### config.mk
export PLATFORM = ihp-sg13g2
export DESIGN_NAME = imem_loader
export DESIGN_NICKNAME = d
export VERILOG_FILES = /design/src/rtl/imem_loader.sv
export SDC_FILE = /design/constraint.sdc
export NUM_CORES = 1
export LEC_CHECK = 0
export BUFFER_PORTS_ARGS = -buffer_cell sg13g2_buf_2
export CAP_MARGIN = 5
export CORE_MARGIN = 25
export CORE_UTILIZATION = 45
export CTS_CLUSTER_DIAMETER = 120
export DETAILED_ROUTE_END_ITERATION = 10
export GPL_TIMING_DRIVEN = 0
export PLACE_DENSITY = 0.66
export SLEW_MARGIN = 20
export SYNTH_ARGS = -nofsm -noshare
export SYNTH_HDL_FRONTEND = slang
export SYNTH_SLANG_ARGS = --single-unit
### constraint.sdc
create_clock -name i_clk -period 2.6 [get_ports i_clk]
set_input_delay 0.13 -clock i_clk [delete_from_list [all_inputs] [get_ports i_clk]]
set_output_delay 0.13 -clock i_clk [all_outputs]
set_load 0.005 [all_outputs]
### src/rtl/imem_loader.sv
// rtl/imem_loader.sv - boot-time byte-stream loader for the instruction memory
module imem_loader #(
  parameter int          DEPTH     = 1024,
  parameter logic [31:0] BASE_ADDR = 32'h0
) (
  input  logic        i_clk,
  input  logic        i_reset,
  input  logic        i_start,
  input  logic [7:0]  i_byte_in,
  input  logic        i_byte_valid,
  output logic        o_byte_ready,
  output logic        o_mem_write,
  output logic [31:0] o_mem_address,
  output logic [31:0] o_mem_write_data,
  output logic [15:0] o_words_loaded,
  output logic        o_cpu_hold,
  output logic        o_done,
  output logic        o_error
);

  localparam logic [2:0] S_IDLE = 3'd0;
  localparam logic [2:0] S_HDR  = 3'd1;
  localparam logic [2:0] S_LOAD = 3'd2;
  localparam logic [2:0] S_DONE = 3'd3;
  localparam logic [2:0] S_ERR  = 3'd4;

  localparam logic [31:0] LP_DEPTH = 32'(DEPTH);

  logic [2:0]  r_state;
  logic [1:0]  r_byte_idx;
  logic [7:0]  r_hdr_hi;
  logic [15:0] r_count;
  logic [23:0] r_word;
  logic        r_mem_write;
  logic [31:0] r_mem_address;
  logic [31:0] r_mem_write_data;
  logic [15:0] r_words;
  logic        r_error;

  logic        w_accept;
  logic [15:0] w_count_full;
  logic        w_too_big;
  logic [15:0] w_words_next;
  logic [31:0] w_addr;

  // Ready is a pure state decode, so at most one byte is taken per cycle.
  assign o_byte_ready = (r_state == S_HDR) || (r_state == S_LOAD);
  assign w_accept     = i_byte_valid && o_byte_ready;
  assign w_count_full = {r_hdr_hi, i_byte_in};
  assign w_too_big    = {16'd0, w_count_full} > LP_DEPTH;
  assign w_words_next = r_words + 16'd1;
  assign w_addr       = BASE_ADDR + {14'd0, r_words, 2'b00};

  assign o_mem_write      = r_mem_write;
  assign o_mem_address    = r_mem_address;
  assign o_mem_write_data = r_mem_write_data;
  assign o_words_loaded   = r_words;
  assign o_cpu_hold       = (r_state != S_DONE);
  assign o_done           = (r_state == S_DONE);
  assign o_error          = r_error;

  // Main sequencer: header capture, big-endian word assembly and write issue.
  always_ff @(posedge i_clk) begin
    if (i_reset) begin
      r_state          <= S_IDLE;
      r_byte_idx       <= 2'd0;
      r_hdr_hi         <= 8'd0;
      r_count          <= 16'd0;
      r_word           <= 24'd0;
      r_mem_write      <= 1'b0;
      r_mem_address    <= BASE_ADDR;
      r_mem_write_data <= 32'd0;
      r_words          <= 16'd0;
      r_error          <= 1'b0;
    end else begin
      r_mem_write <= 1'b0;
      case (r_state)
        S_IDLE, S_DONE, S_ERR: begin
          if (i_start) begin
            r_state    <= S_HDR;
            r_words    <= 16'd0;
            r_byte_idx <= 2'd0;
            r_error    <= 1'b0;
            r_hdr_hi   <= 8'd0;
            r_count    <= 16'd0;
            r_word     <= 24'd0;
          end
        end
        S_HDR: begin
          if (w_accept) begin
            if (r_byte_idx == 2'd0) begin
              r_hdr_hi   <= i_byte_in;
              r_byte_idx <= 2'd1;
            end else begin
              r_count    <= w_count_full;
              r_byte_idx <= 2'd0;
              if (w_count_full == 16'd0) begin
                r_state <= S_DONE;
              end else if (w_too_big) begin
                r_state <= S_ERR;
                r_error <= 1'b1;
              end else begin
                r_state <= S_LOAD;
              end
            end
          end
        end
        S_LOAD: begin
          if (w_accept) begin
            r_byte_idx <= r_byte_idx + 2'd1;
            if (r_byte_idx == 2'd3) begin
              r_mem_write      <= 1'b1;
              r_mem_write_data <= {r_word, i_byte_in};
              r_mem_address    <= w_addr;
              r_words          <= w_words_next;
              if (w_words_next == r_count) begin
                r_state <= S_DONE;
              end
            end else begin
              r_word <= {r_word[15:0], i_byte_in};
            end
          end
        end
        default: r_state <= S_IDLE;
      endcase
    end
  end

endmodule

Word-level counts from Yosys, hierarchy flattened
Index checks and enable logic that the tools add are counted.

cells by class
  add/sub/neg operators = 2
  magnitude comparators = 1
  eq/ne operators = 17
  muxes and demuxes = 36
  bitwise gates (word level) = 2
  reductions and logical operators = 18

operator list
  operator               count
  $mux 16                5
  $mux 24                3
  $pmux 16 s2            2
  $pmux 24 s2            1
  $mux 3                 8
  $mux 8                 3
  $reduce_and 4->1       5
  $add 16x1->16 const B  1
  $eq 16x16->1           1
  $gt 16x11->1 const B   1
  $logic_not 16->1       1
  $pmux 8 s2             1
  $ne 2x2->1 const B     7
  $reduce_and 6->1       2
  $pmux 3 s3             1
  $mux 1                 7
  $eq 3x2->1 const B     2
  $mux 2                 3
  $ne 2x1->1 const B     3
  $pmux 2 s3             1
  $reduce_or 3->1        2
  $reduce_bool 2->1      2
  $eq 3x1->1 const B     1
  $eq 3x3->1 const B     1
  other kinds (11)       12

storage, ports and cells
  register bits = 119
  input port bits = 12
  output and inout port bits = 85
  logic and storage cells = 86

Logic depth before layout (Yosys ltp)
Gate-level depths: netlist of the first run.

  depth in word-level cells = 6
  depth in mapped cells = 9
  depth with buffers taken out = 6

Worst setup path after synthesis of the first run
OpenSTA, ideal clock, no wires.

  path kind = register to register
  from = reg r_words[2], in the netlist o_words_loaded[2]
  to = reg r_state[0]
  setup time = 129 ps
  arrival time = 1088 ps
  data required time = 2471 ps
  slack = 1383 ps
  cell stages (with the launch flop) = 9
  buffers on the path = 2
  period minus slack after synthesis = 1217 ps
  path through = dfrbpq_1 buf_16 and3_2 and3_1 buf_1 nand3_1 xnor2_1 nand4_1 o21ai_1

on the way
  word-level cells in the longest chain between the ends = 4

ends and longest elaborated chain
  element                            line  RTL
  from (decl)                        37    logic [15:0] r_words;
  from (signal assigned)             115   r_words <= w_words_next;
  $add 16x1->16                      51    assign w_words_next = r_words + 16'd1;
  $eq 16x16->1                       116   if (w_words_next == r_count) begin
  $ne 2x1->1 (no source line)        --
  $reduce_and 6->1 (no source line)  --
  to (signal assigned)               65    r_state <= S_IDLE;
  to (signal assigned)               117   r_state <= S_DONE;
  to (signal assigned)               124   default: r_state <= S_IDLE;
  to (decl)                          29    logic [2:0] r_state;

Every way passes these cells.
A chain may end at the register's enable or synchronous reset.

Final worst setup path of the first run
  from = reg r_state[2]
  to = reg r_mem_address[13], in the netlist o_mem_address[13]

on the way
  word-level cells in the longest chain between the ends = 4
  elaborated cells on any way between the ends = 5
  classes of those cells = eq/ne: 2; reduce/logical: 3

ends and longest elaborated chain
  element                                   line    RTL
  from (signal assigned)                    65
  from (signal assigned)                    80      r_state <= S_HDR;
  from (signal assigned)                    98      r_state <= S_DONE;
  $eq 3x1->1 or $eq 3x2->1 (tied branches)  47, 77
  $logic_or 1x1->1                          47      assign o_byte_ready = (r_state == S_HDR) || (r_state == S_LOAD);
  $logic_and 1x1->1                         48      assign w_accept = i_byte_valid && o_byte_ready;
  $reduce_and 3->1 (no source line) (*)     --
  to (signal assigned)                      114     r_mem_address <= w_addr;
  to (decl)                                 35      logic [31:0] r_mem_address;

Every way passes the cells marked *; elsewhere a longest branch is shown, timed or not.

==> metrics.yaml, run 1 <==
status: "complete, but fails checks"
violations: "max-fanout violations"
worstSetupEndpoint: "o_mem_address[13]"
grt-ovfl-total: 0
postRouteAntennaNets: 0
cp_max_fo: 8
irDropWorstVdd_mv: 5.130
num_io_pins: 97
dpl.hpwl_mm: 20.41
die_y_um: 208.0
vias: 5537
worst_slew_pin_slew_ns: 0.3156
synth_xor_area_share_pct: 1.939
report.final.slew_viol_count: 0
critPathRequiredTime_ns: 2.83
seq_area_frac_synth_pct: 51.91
skew_ns: 0.008365
critPathLaunchType: "flip-flop"
max_cap_viol_count: 0
clock_latency_ns: 0.37
drc_errors: 0
fin_crit_sh_pct: 85.40
leakage_uw: 0.6974
rows: 41
drv_fanout: 1
port_buffers: 78
h-tree-depth: 5
tap_cells: 0
setup_viol: 0
finalHoldViolCount: 0
grt_max_degree: 17
clock.fmax_mhz: 450.4
synthMuxAreaShare_pct: 0.6462
ys_warn_count: 1
end_kind: "flip-flop"
path_clk_slew_ns: 0.02
cts-root-buf: "buf_8"
min_path_type: "primary input to flip-flop"
finalSetupTns_ns: 0
maxSlewHeadroom_pct: 87.41
grt_pass1_vias: 5615
totalWireLength_mm: 25.95
diodes: 0
die_w_um: 208.0
first_pass_iters: 5
rsz0062_at_grt: "no"
cts_tree: "done"
initial_core_util_pct: 46.04
arrival_ns: 2.45
p_per_area_nw_per_um2: 396.0
r2r-end: "o_mem_address[13]"
fin_crit_ns: 2.220
drtIter0Drc: 386
synth_area_um2: 11230
worstHoldStart: "i_byte_in[5]"
synth.area.top_cells: "dfrbpq_1, nand2_1, a21oi_1"
syn-mean-instance-area_um2: 16.64
nets: 996
worst_r2r_path_depth: 13
path_class: "flip-flop to flip-flop"
yosys_register_bits: 119
synthSimpleGateAreaFrac_pct: 21.02
wl_per_cell_um: 26.18
setup.worst_path.start: "r_state[2]"
drive_gt1_share_pct: 18.16
clock_path_buffers: 3
layout_common_cells: "dfrbpq_1, tiehi, nand2_1"
cts_sinks: 119
routed_via_density: 5.587
r2r_start: "r_state[2]"
antenna_found_initial: 0
synth_comb_area_leader: "simple AND/OR/NAND/NOR gates"
numCtsBuffers: 49
synth.top_cell.area_share_pct: 51.91
synth-compound-area-share_pct: 14.73
coreArea_um2: 24400
gp_congestion: 0.5137
synthCells: 675
cts-resized-gates: 0
synthToLayoutAreaGrowth_pct: 32.24
die-area_um2: 43260
synth_cell_type_count: 40
grtUsageTotal_pct: 8.140
fin_util_pct: 60.88
synth_top_area_cell: "dfrbpq_1"
grt_pass1_wl_mm: 39.54
reg2reg_slack_ns: 0.38
ys.flop_type: "dfrbpq_1"
==> worst min-delay path by stage <==
| stage | endpoint | slack (ns) | depth (start not counted) |
|---|---|---|---|
| floorplan | o_mem_write_data[0] | 0.24 | 2 |
| CTS | r_count[5] | 0.003 | 3 |
| global placement | o_mem_address[14] | 0.29 | 2 |
| detailed placement | o_mem_write_data[27] | 0.29 | 2 |
| finish | r_count[5] | 0.02 | 3 |
| global route | r_count[5] | 0.01 | 3 |
==> state kept, by name, summed over array words and instances (netlist names) <==
register,flops
o_mem_write_data,32
r_word,24
r_count,16
r_hdr_hi,8
o_words_loaded,16
o_error,1
r_byte_idx,2
o_mem_write,1
r_state,3
o_mem_address,16
==> synthesized netlist by cell type (4+ instances only) <==
library cell and instances:
nor2_1 79, a21o_1 11, o21ai_1 27, buf_8 21, nand2_1 113, buf_4 9
nor4_1 4, buf_1 35, and2_1 6, nand4_1 12, or3_1 6, nor2_2 4
nor3_1 9, nand2b_1 8, mux2_1 4, xnor2_1 12, nand3_1 12, or2_1 5
inv_1 9, buf_2 9, nand3b_1 6, a21oi_1 69, a22oi_1 54, nor2b_1 8
dfrbpq_1 119
==> where the power goes <==
group / internal, uW / switching [uW]
Combinational: 297 / 453
Clock: 1830 / 712
Sequential: 2560 / 27.4
==> through the flow <==
step	cell area [um^2]	power [uW]	setup slack, ns	hold slack, ns	std cells
after CTS	14850	5891	0.3822	0.003336	991
final	14850	5882	0.3796	0.02080	991
after global routing	14850	6091	0.2038	0.01232	991
after floorplan	12200	3128	1.383	0.2358	808
after global placement	12910	3281	1.127	0.2851	886
after detailed placement	13200	3335	0.4080	0.2899	927
==> kinds of logic (layout without fill, tap and decap cells) <==
| group | Yosys count | after routing |
|---|---|---|
| flops | 119 | 119 |
| other cells | 2 | 135 |
| buf+inv | 86 | 269 |
| xor+xnor | 15 | 15 |
| simple gates | 284 | 284 |
| mux | 4 | 4 |
| compound gates | 165 | 165 |
==> metal layers <==
metal	vias to the layer above	GRT usage (%)	wire [um]	part of all wire, %
Metal1	2888	-	-	-
Metal2	2496	19.51	13160	51
Metal3	149	13.65	12060	46
Metal4	4	0	684	2.6
Metal5	-	0	36	0.14
==> layout make-up <==
class / count / area, um^2
Fill cell: 1271 / 9546
Sequential cell: 119 / 5830
Multi-Input combinational cell: 468 / 4307
Clock buffer: 49 / 1504
Timing Repair Buffer: 125 / 1103
Buffer: 76 / 1022
Tie cell: 135 / 979.8
Inverter: 10 / 59.88
Clock inverter: 9 / 48.99
==> critical path, stage by stage, from the launching register on <==
cell      delay, ns
dfrbpq_1       0.16
buf_4          0.07
buf_1          0.14
nand2b_1       0.14
nor2_2         0.16
and3_1         0.16
buf_4          0.11
buf_1          0.24
buf_8          0.15
buf_1          0.21
buf_8          0.14
buf_1          0.20
nand2_1        0.11
a21oi_1        0.08
==> timing repair <==
item | 4_1_cts | 5_1_grt
hold buffers | 6 | 0
endpoints found under the hold margin | 9 | 0
setup buffers | 0 | 0
Note: power is estimated with default switching activity, not from simulation.
==> inputs of run 2 (changes only) <==
--- a/config.mk
+++ b/config.mk
@@ -12,6 +12,7 @@
 export CTS_CLUSTER_DIAMETER = 120
 export DETAILED_ROUTE_END_ITERATION = 10
 export GPL_TIMING_DRIVEN = 0
+export HOLD_SLACK_MARGIN = 0.15
 export PLACE_DENSITY = 0.66
 export SLEW_MARGIN = 20
 export SYNTH_ARGS = -nofsm -noshare
==> run 2 against run 1 <==
  * The run still ends with max-fanout violations unresolved
  * Cell count rose by 0.50%
  * Wire length rose by 0.40%
  * Sequential cell count did not move
  * Setup slack got worse by 0.021 ns
  * Sequential power barely moved
  * Combinational power barely moved
  * Global-route usage barely moved
  * Count of clock-buffer cells in the layout did not move
  * Worst hold slack improved by 0.17 ns
  * Cell area rose by 0.55%
  * Largest cell class unchanged
==> metrics.yaml, run 2 (same netlist as run 1, synthesis figures left out) <==
path_clk_slew_ns: 0.03  # about the same
die_y_um: 208.0  # unchanged
drv_fanout: 1  # unchanged
diodes: 0  # unchanged
synthToLayoutAreaGrowth_pct: 32.97
grt-ovfl-total: 0  # unchanged
clock.fmax_mhz: 446.2  # -0.92%
h-tree-depth: 5  # unchanged
first_pass_iters: 5  # unchanged
leakage_uw: 0.6951  # -0.34%
tap_cells: 0  # unchanged
fillers: 1261  # -0.79%
grt_pass1_wl_mm: 39.69  # +0.38%
cts_tree: "done"
drtIter0Drc: 413  # +7.0%
numCtsBuffers: 49  # unchanged
fin_crit_sh_pct: 86.19  # +0.79 points
grtUsageTotal_pct: 8.172  # +0.032 points
max_cap_viol_count: 0  # unchanged
dpl.hpwl_mm: 20.41  # unchanged
irDropWorstVdd_mv: 5.125  # about the same
violations: "max-fanout violations"
setup_viol: 0  # unchanged
critPathRequiredTime_ns: 2.83  # about the same
cp_slowest_stage_delay_ns: 0.24  # about the same
cts_sinks: 119  # unchanged
fin_crit_ns: 2.241  # +0.02057 ns
report.final.slew_viol_count: 0  # unchanged
finalHoldViolCount: 0  # unchanged
maxSlewHeadroom_pct: 88.20  # +0.78 points
die_w_um: 208.0  # unchanged
num_io_pins: 97  # unchanged
cp_max_fo: 8  # unchanged
arrival_ns: 2.47  # +0.02 ns
p_per_area_nw_per_um2: 393.9  # -0.52%
status: "complete, but fails checks"
path_cells: "buf_4, buf_1, nand2b_1, nor2_2, and3_1, buf_4, buf_1, buf_8, buf_1, buf_8, buf_1, nand2_1, a21oi_1"
fin_util_pct: 61.21  # +0.33 points
critPathLaunchType: "flip-flop"
port_buffers: 78  # unchanged
die-area_um2: 43260  # unchanged
final.setup.worst_slack_ns: 0.3591  # -0.02057 ns
vias: 5547  # +0.18%
crit_top_cell: "buf_1"
grt_pass1_vias: 5639  # +0.43%
multi_input_area_um2: 4307  # unchanged
path_class: "flip-flop to flip-flop"
cts-root-buf: "buf_8"
drive_gt1_share_pct: 18.07  # -0.091 points
place_ws_ns: 0.4080  # unchanged
finalSetupTns_ns: 0  # unchanged
layout_common_cells: "dfrbpq_1, tiehi, nand2_1"
antenna_found_initial: 0  # unchanged
largest_reg_flops: 32  # unchanged
skew_ns: 0.007394  # -0.0009711 ns
nets: 1001  # +0.50%
wl_per_cell_um: 26.16  # about the same
min_path_type: "primary input to flip-flop"
end_kind: "flip-flop"
coreArea_um2: 24400  # unchanged
gp_congestion: 0.5137  # unchanged
layout.area.seq_um2: 5830  # unchanged
rsz0062_at_grt: "no"
postRouteAntennaNets: 0  # unchanged
totalWireLength_mm: 26.05  # +0.40%
clock_latency_ns: 0.37  # about the same
drc_errors: 0  # unchanged
rows: 41  # unchanged
routed_via_density: 5.569  # -0.32%
initial_core_util_pct: 46.04  # unchanged
worst_slew_pin_slew_ns: 0.2960  # -0.01958 ns
clock_path_buffers: 3  # unchanged
cts-resized-gates: 0  # unchanged
grt_max_degree: 17  # unchanged
cp_slowest_cell: "buf_1"
## run 2: cell count changes in the layout (fill, tap and decap cells not counted), sizes merged
cell | before | now
dlygate4sd3 | 6 | 11
## run 2: path summary, 6_finish.rpt
kind | cells after the start | slack [ns] | startpoint | endpoint
max | 13 | 0.36 | r_state[2] | o_mem_address[13]
min | 5 | 0.19 | i_byte_valid | r_byte_idx[1]
max reg2reg | 13 | 0.36 | r_state[2] | o_mem_address[13]
min reg2reg | 2 | 0.29 | o_mem_address[14] | o_mem_address[14]
## run 2: metal layers
| metal | routed length (um) | GRT usage, % | up-vias |
|---|---|---|---|
| Metal5 | 13 | 0 | - |
| Metal4 | 682 | 0 | 4 |
| Metal3 | 12150 | 13.65 | 149 |
| Metal2 | 13200 | 19.66 | 2498 |
| Metal1 | - | - | 2896 |
## run 2: worst max-delay path: cells and delay by family, from the launching register on
kind,cells,cell delay (ns)
AOI/OAI and AO/OA,1,0.08
and+or+nand+nor,4,0.57
buffers and inverters,8,1.27
DFF,1,0.16
## run 2: power by group
group / switching, uW / total (uW) / internal (uW)
logic: 451 / 752 / 301
registers: 27.6 / 2590 / 2560
clock network: 711 / 2540 / 1830
total: 1190 / 5880 / 4690
## run 2: area by class of cell
| cell class | instances | area share (%) |
|---|---|---|
| Buffer | 76 | 6.839 |
| Inverter | 10 | 0.4009 |
| Tie cell | 135 | 6.560 |
| Multi-Input combinational cell | 468 | 28.84 |
| Timing Repair Buffer | 130 | 7.932 |
| Clock inverter | 9 | 0.3280 |
| Sequential cell | 119 | 39.03 |
| Clock buffer | 49 | 10.07 |
## run 2: stage by stage
stage	power (uW)	area, um^2	std cells	hold slack (ns)
global placement	3281	12910	886	0.2851
CTS	5895	14940	996	0.1670
floorplan	3128	12200	808	0.2358
global route	6096	14940	996	0.2032
detailed placement	3335	13200	927	0.2899
finish	5884	14940	996	0.1875
## run 2: what timing repair did
action	4_1_cts	5_1_grt
endpoints found under the hold margin	36	0
setup endpoints to repair	0	0
hold buffers	11	0
setup buffers	0	0
==> inputs of run 3 (changes only) <==
--- a/config.mk
+++ b/config.mk
@@ -14,6 +14,7 @@
 export GPL_TIMING_DRIVEN = 0
 export HOLD_SLACK_MARGIN = 0.15
 export PLACE_DENSITY = 0.66
+export RECOVER_POWER = 25
 export SLEW_MARGIN = 20
 export SYNTH_ARGS = -nofsm -noshare
 export SYNTH_HDL_FRONTEND = slang
==> run 3 against run 2 <==
  * The flow still finishes with violations (max-fanout violations)
  * Critical path depth unchanged
  * Register-to-register slack about the same
  * Clock skew up 0.0011 ns
  * Sequential power about the same
  * Global-route usage unchanged
  * Setup slack worse by 0.0015 ns
  * Critical path type unchanged
  * Critical endpoint unchanged
  * Largest power group unchanged
  * Highest routed layer unchanged
==> metrics.yaml, run 3 (same netlist as run 1, synthesis figures left out) <==
finalSetupTns_ns: 0  # unchanged
rsz0062_at_grt: "no"
h-tree-depth: 5  # unchanged
arrival_ns: 2.47  # about the same
cp_max_fo: 8  # unchanged
synthToLayoutAreaGrowth_pct: 32.21
clock_path_buffers: 3  # unchanged
grtUsageTotal_pct: 8.172  # unchanged
fin_crit_ns: 2.242  # +0.001529 ns
wl_per_cell_um: 26.12  # -0.14%
cts_sinks: 119  # unchanged
numCtsBuffers: 49  # unchanged
path_class: "flip-flop to flip-flop"
rows: 41  # unchanged
cts-root-buf: "buf_8"
fin_crit_sh_pct: 86.25  # about the same
antenna_found_initial: 0  # unchanged
grt_max_degree: 17  # unchanged
routed_via_density: 5.569  # unchanged
cts-resized-gates: 0  # unchanged
tap_cells: 0  # unchanged
dpl.hpwl_mm: 20.41  # unchanged
diodes: 0  # unchanged
placed_cells: 927  # unchanged
drive_gt1_share_pct: 13.35  # -4.7 points
skew_ns: 0.008456  # +0.001062 ns
critPathRequiredTime_ns: 2.83  # about the same
violations: "max-fanout violations"
nets: 1001  # unchanged
clock_latency_ns: 0.37  # about the same
die_w_um: 208.0  # unchanged
layout.area.seq_um2: 5830  # unchanged
coreArea_um2: 24400  # unchanged
min_path_type: "primary input to flip-flop"
max_cap_viol_count: 0  # unchanged
grt-ovfl-total: 0  # unchanged
port_buffers: 78  # unchanged
num_io_pins: 97  # unchanged
drc_errors: 0  # unchanged
worst_slew_pin_slew_ns: 0.3001  # +0.004107 ns
critPathLaunchType: "flip-flop"
die_y_um: 208.0  # unchanged
postRouteAntennaNets: 0  # unchanged
drv_fanout: 1  # unchanged
grt_pass1_wl_mm: 39.69  # unchanged
drtIter0Drc: 400  # -3.1%
multi_input_area_um2: 4307  # unchanged
postCtsSetupBuffers: 0  # unchanged
gp_congestion: 0.5137  # unchanged
fin_util_pct: 60.86  # -0.35 points
maxSlewHeadroom_pct: 88.03  # -0.16 points
fillers: 1285  # +1.9%
die-area_um2: 43260  # unchanged
first_pass_iters: 5  # unchanged
initial_core_util_pct: 46.04  # unchanged
layout_common_cells: "buf_1, dfrbpq_1, tiehi"
stdcell_count: 996  # unchanged
setup_viol: 0  # unchanged
cts_tree: "done"
largest_reg_flops: 32  # unchanged
status: "complete, but fails checks"
final_common_cell: "buf_1"
totalWireLength_mm: 26.01  # -0.14%
end_kind: "flip-flop"
clock.fmax_mhz: 445.9  # about the same
grt_pass1_vias: 5639  # unchanged
p_per_area_nw_per_um2: 396.2  # +0.57%
path_clk_slew_ns: 0.03  # about the same
finalHoldViolCount: 0  # unchanged
leakage_uw: 0.6941  # -0.14%
irDropWorstVdd_mv: 5.129  # about the same
report.final.slew_viol_count: 0  # unchanged
vias: 5547  # unchanged
==> run 3: cell count changes in the layout (fill, tap and decap cells not counted) <==
cell   change
buf_1     +47
buf_2     -47
==> run 3: timing repair <==
action / 4_1_cts / 5_1_grt
setup endpoints to repair: 0 / 0
hold buffers: 11 / 0
hold endpoints to repair: 36 / 0
==> run 3: worst max-delay path: stages, from the launching register on <==
cell and delay [ns]:
dfrbpq_1 0.16, buf_4 0.07, buf_1 0.14, nand2b_1 0.14, nor2_2 0.15, and3_1 0.16
buf_4 0.11, buf_1 0.24, buf_8 0.14, buf_1 0.22, buf_8 0.14, buf_1 0.21
nand2_1 0.11, a21oi_1 0.09
==> run 3: area by class of cell <==
class | instances | area share (%)
repair buffers | 130 | 7.404
flip-flops and latches | 119 | 39.25
clock buffers | 49 | 10.13
plain buffers | 76 | 6.878
clock inverters | 9 | 0.3299
tie cells | 135 | 6.597
multi-input cells | 468 | 29.00
inverters | 10 | 0.4032
==> run 3: power by group <==
group | internal, uW | total (uW) | switching, uW
clock network | 1830 | 2540 | 713
registers | 2560 | 2590 | 27.6
logic | 300 | 750 | 450
==> run 3: per-layer routing <==
metal | routed length [um] | vias to the layer above | global-route usage, %
Metal1 | - | 2897 | -
Metal2 | 13170 | 2502 | 19.66
Metal3 | 12140 | 144 | 13.65
Metal4 | 690 | 4 | 0
Metal5 | 12 | - | 0
==> run 3: path summary, 6_finish.rpt <==
| kind | startpoint | to | slack, ns | cells after the start |
|---|---|---|---|---|
| worst min-delay path | i_byte_valid | r_byte_idx[1] | 0.18 | 5 |
| worst max-delay path | r_state[2] | o_mem_address[13] | 0.36 | 13 |
| worst max register to register | r_state[2] | o_mem_address[13] | 0.36 | 13 |
| worst min register to register | o_mem_address[14] | o_mem_address[14] | 0.29 | 2 |
==> run 3: through the flow <==
| step | hold WS (ns) | area (um^2) | worst slack (ns) | power, uW |
|---|---|---|---|---|
| 6_report | 0.1816 | 14850 | 0.3575 | 5884 |
| 2_1_floorplan | 0.2358 | 12200 | 1.383 | 3128 |
| 3_5_place_dp | 0.2899 | 13200 | 0.4080 | 3335 |
| 4_1_cts | 0.1670 | 14940 | 0.3822 | 5895 |
| 5_1_grt | 0.2032 | 14850 | 0.2038 | 6095 |
| 3_3_place_gp | 0.2851 | 12910 | 1.127 | 3281 |
